<file path="src/rtl/piso_tx_arbiter.sv">
// Two-requester round-robin scheduler feeding an MSB-first serializer.
// Programmable bit hold time, optional even parity, frame strobe.
module piso_tx_arbiter #(
  parameter int WIDTH      = 4,
  parameter int BIT_CYCLES = 1,
  parameter int PARITY_EN  = 0
) (
  input  logic             clk,
  input  logic             rst,
  input  logic             req0,
  input  logic [WIDTH-1:0] din0,
  input  logic             req1,
  input  logic [WIDTH-1:0] din1,
  output logic             gnt0,
  output logic             gnt1,
  output logic             dout,
  output logic             frame,
  output logic             busy,
  output logic             done,
  output logic             src
);

  localparam int HW = (BIT_CYCLES > 1) ? $clog2(BIT_CYCLES) : 1;
  localparam int BW = $clog2(WIDTH + 1);

  localparam logic [HW-1:0] HOLD_LAST = HW'(BIT_CYCLES - 1);
  localparam logic [BW-1:0] BIT_LAST  = BW'(WIDTH - 1);

  localparam logic [1:0] S_IDLE  = 2'd0;
  localparam logic [1:0] S_SHIFT = 2'd1;
  localparam logic [1:0] S_PAR   = 2'd2;
  localparam logic [1:0] S_DONE  = 2'd3;

  logic [1:0]       state;
  logic [WIDTH-1:0] sh;
  logic [HW-1:0]    hold;
  logic [BW-1:0]    bitc;
  logic             par;
  logic             ptr;

  logic             win;
  logic [WIDTH-1:0] cap;

  // Lone requester always wins; the pointer only breaks ties.
  always_comb begin
    win = req1;
    if (req0 && req1) win = ptr;
    cap = win ? din1 : din0;
  end

  always_ff @(posedge clk or posedge rst) begin
    if (rst) begin
      state <= S_IDLE;
      sh    <= '0;
      hold  <= '0;
      bitc  <= '0;
      par   <= 1'b0;
      ptr   <= 1'b0;
      gnt0  <= 1'b0;
      gnt1  <= 1'b0;
      dout  <= 1'b0;
      frame <= 1'b0;
      busy  <= 1'b0;
      done  <= 1'b0;
      src   <= 1'b0;
    end else begin
      gnt0 <= 1'b0;
      gnt1 <= 1'b0;
      done <= 1'b0;
      case (state)
        S_IDLE: begin
          if (req0 || req1) begin
            state <= S_SHIFT;
            sh    <= cap;
            par   <= ^cap;
            src   <= win;
            gnt0  <= ~win;
            gnt1  <= win;
            frame <= 1'b1;
            busy  <= 1'b1;
            dout  <= cap[WIDTH-1];
            hold  <= '0;
            bitc  <= '0;
          end
        end
        S_SHIFT: begin
          if (hold == HOLD_LAST) begin
            hold <= '0;
            sh   <= sh << 1;
            if (bitc == BIT_LAST) begin
              bitc <= '0;
              if (PARITY_EN != 0) begin
                state <= S_PAR;
                dout  <= par;
              end else begin
                state <= S_DONE;
                dout  <= 1'b0;
                frame <= 1'b0;
                done  <= 1'b1;
              end
            end else begin
              bitc <= bitc + BW'(1);
              dout <= sh[WIDTH-2];
            end
          end else begin
            hold <= hold + HW'(1);
          end
        end
        S_PAR: begin
          if (hold == HOLD_LAST) begin
            hold  <= '0;
            state <= S_DONE;
            dout  <= 1'b0;
            frame <= 1'b0;
            done  <= 1'b1;
          end else begin
            hold <= hold + HW'(1);
          end
        end
        S_DONE: begin
          state <= S_IDLE;
          busy  <= 1'b0;
          ptr   <= ~src;
        end
        default: begin
          state <= S_IDLE;
          busy  <= 1'b0;
          frame <= 1'b0;
          dout  <= 1'b0;
        end
      endcase
    end
  end

endmodule

</file>
<file path="config.mk">
export PLATFORM = asap7
export DESIGN_NAME = piso_tx_arbiter
export DESIGN_NICKNAME = d
export VERILOG_FILES = /design/src/rtl/piso_tx_arbiter.sv
export SDC_FILE = /design/constraint.sdc
export NUM_CORES = 1
export LEC_CHECK = 0
export BUFFER_PORTS_ARGS = -buffer_cell BUFx2_ASAP7_75t_R
export CAP_MARGIN = 40
export CORE_UTILIZATION = 30
export CORNER = BC
export DETAILED_ROUTE_END_ITERATION = 12
export GPL_ROUTABILITY_DRIVEN = 0
export SLEW_MARGIN = 15
export SYNTH_ARGS = -nofsm -noshare
export SYNTH_HDL_FRONTEND = slang
export SYNTH_SLANG_ARGS = --single-unit
</file>
<file path="constraint.sdc">
# times in ps, capacitances in fF
create_clock -name clk -period 180 [get_ports clk]
set_input_delay 36 -clock clk [delete_from_list [all_inputs] [get_ports clk]]
set_output_delay 36 -clock clk [all_outputs]
set_load 2 [all_outputs]
</file>
==> flow_summary.yaml <==
placement:
  dp_slack_ps: 31.30
  portBuffers: 18
  place_area_um2: 14.68
  dpl.hpwl_um: 156.9
detailed_routing:
  wl_um: 200
  num_vias: 802
  m3WireLength_um: 97
  drc: 0
  top_layer_used: "M5"
  route.m4.wl_um: 14
  firstDrtPassIters: 2
  drtIter0Drc: 18
  wl_m2_um: 75
  wl_per_cell_um: 1.266
  ant_nets: 0
  via_per_inst: 5.076
final_layout:
  layout-drive-gt1-share_pct: 27.19
  layout.nets: 128
  num_antenna_cells: 0
  syn2layout_area_growth_pct: 27.12
  final_common_cell: "BUFx2"
  layout_common_cells: "BUFx2 (21), DFFASRHQNx1 (16), TIEHIx1 (16), INVx1 (15), AO21x1 (8)"
  design_area_um2: 14.90
floorplan:
  ios: 19
  die_x_um: 8.250
  die-area_um2: 68.06
  start_util_pct: 31.78
  fp-row-count: 22
  coreArea_um2: 36.89
  die_h_um: 8.250
timing:
  clock_skew_ps: 1.928
  tightest_slew_ps: 97.52
  setup_viol: 0
  rsz0062_at_grt: "no"
  relSlewSlack_pct: 69.52
  slew_violations: 0
  hold_viol: 0
  setup_slack_ps: 27.21
  period_share_pct: 84.88
  min_period_ps: 152.8
  finalSetupTns_ps: 0
  max_clock_freq_ghz: 6.545
logic_synthesis:
  synth_largest_area_cell: "DFFASRHQNx1"
  ys_top_cells_by_area: "DFFASRHQNx1 (52%), AO21x1 (6.0%), INVx1 (5.6%), AND3x1 (3.7%), OR3x1 (3.7%)"
  netlist_area_um2: 11.72
  syn_inst: 80
  ys_seq_elements: 16
  synth_top_area_share_pct: 51.74
  avgSynthCellArea_um2: 0.1465
  yosysUniqueCellTypes: 23
  yosys_warnings: 1
  ys_seq_area_share_pct: 51.74
min_path:
  worstHoldPathType: "in2async"
setup_path:
  path_cells: "OR2x2 > AO32x1 > AO21x1 > AOI22x1"
  required_ps: 198
  path_delay_family: "flip-flops"
  cpMaxStageDelayCell: "DFFASRHQNx1"
  slowest_delay_ps: 60
  path_buf_inv: 0
  cp_data_arrival_time_ps: 171
  setup.worst_path.class: "reg2reg"
  startpoint_type: "register"
  critical_path.max_fanout: 6
  endpoint_kind: "register"
cts:
  htreeDepth: 1
  cts_buffer_depth: 2
  post-cts-setup-buffers: 0
  clock_latency_ps: 31
  clock-sinks: 16
  cts_made_buffers: 3
  cts_resized: 0
  root_buffer: "BUFx2"
  cts_tree: "done"
  holdBufCountCts: 0
  clk_pin_slew_ps: 19
power:
  vdd_drop_max_uv: 5605
  p_switching_w: 0.0002286
  clockPowerShare_pct: 10.7
  internal_power_w: 0.0003492
  switching_share_pct: 39.56
  p_per_area_nw_per_um2: 38770
  sequentialPowerShare_pct: 40.6
  p_leak_nw: 6.379
  comb_power_share_pct: 48.7
global_route:
  grt_usage_pct: 3.971
  grt_max_degree: 17
  overflow: 0
  grt_pass1_vias: 798
  grt_pass1_wl_um: 339
status:
  outcome: "completed"
run:
  maxCapViolations: 0
-- final timing paths --
kind                       startpoint    end  slack [ps]  cells past startpoint
max                          state[1]   dout          27                      4
min                               rst   gnt0          24                      2
max reg2reg                  state[1]   dout          27                      4
min reg2reg                      dout   dout          39                      1
max in group asynchronous         rst  sh[1]         139                      2
min in group clk              din0[3]   dout          27                      4
-- layer usage --
| metal | track usage (%) | vias to the layer above |
|---|---|---|
| M7 | 0 | - |
| M6 | 0 | 0 |
| M5 | 2.899 | 0 |
| M4 | 1.167 | 14 |
| M3 | 7.485 | 34 |
| M2 | 8.096 | 437 |
| M1 | - | 317 |
-- per-stage QoR --
step                utilization [%]  hold slack, ps  instances  power (W)
finish                        40.40           24.02        158  0.0005778
global route                  40.40           25.21        158  0.0006013
CTS                           40.40           24.75        158  0.0005815
detailed placement            39.80           38.74        155  0.0005210
global placement              39.80           38.54        155  0.0005197
floorplan                         -           37.07         95  0.0004838
-- cells in the mapped netlist (all sizes together) --
master	number
DFFASRHQN	16
INV	15
AO21	8
AND3	6
NAND2	5
OR3	5
OA21	4
AO32	3
BUF	3
NOR2	3
OAI21	3
OR2	2
AND2	1
AOI211	1
AOI21	1
AOI22	1
OAI22	1
OR4	1
TIEHI	1
-- power groups by stage --
stage	sequential (W)	clock, W	combinational [W]
after floorplan	0.000232	0	0.000251
after global placement	0.000238	0	0.000282
after detailed placement	0.000239	0	0.000282
after CTS	0.000235	0.0000636	0.000283
after global routing	0.000237	0.0000683	0.000296
final	0.000235	0.0000621	0.000281
-- sequential cells by signal, summed over array words and instances (netlist names) --
name and flops:
bitc 3, state 2, sh 3, gnt1 1, dout 1, ptr 1
frame 1, src 1, busy 1, gnt0 1, done 1
-- final cells by class --
| type | count | area (um^2) |
|---|---|---|
| fillers | 206 | 21.99 |
| flip-flops and latches | 16 | 6.065 |
| multi-input cells | 45 | 4.578 |
| repair buffers | 19 | 1.400 |
| well taps | 44 | 1.283 |
| tie cells | 16 | 0.6998 |
| inverters | 15 | 0.6561 |
| clock buffers | 3 | 0.2187 |
-- kinds of logic after synthesis --
family,Yosys count,synth area share [%]
other,1,0.3731
and+or+nand+nor,23,18.66
buffers and inverters,18,8.831
AOI/OAI and AO/OA,22,20.40
DFF,16,51.74
No activity file was read; power rests on OpenSTA's default activity.
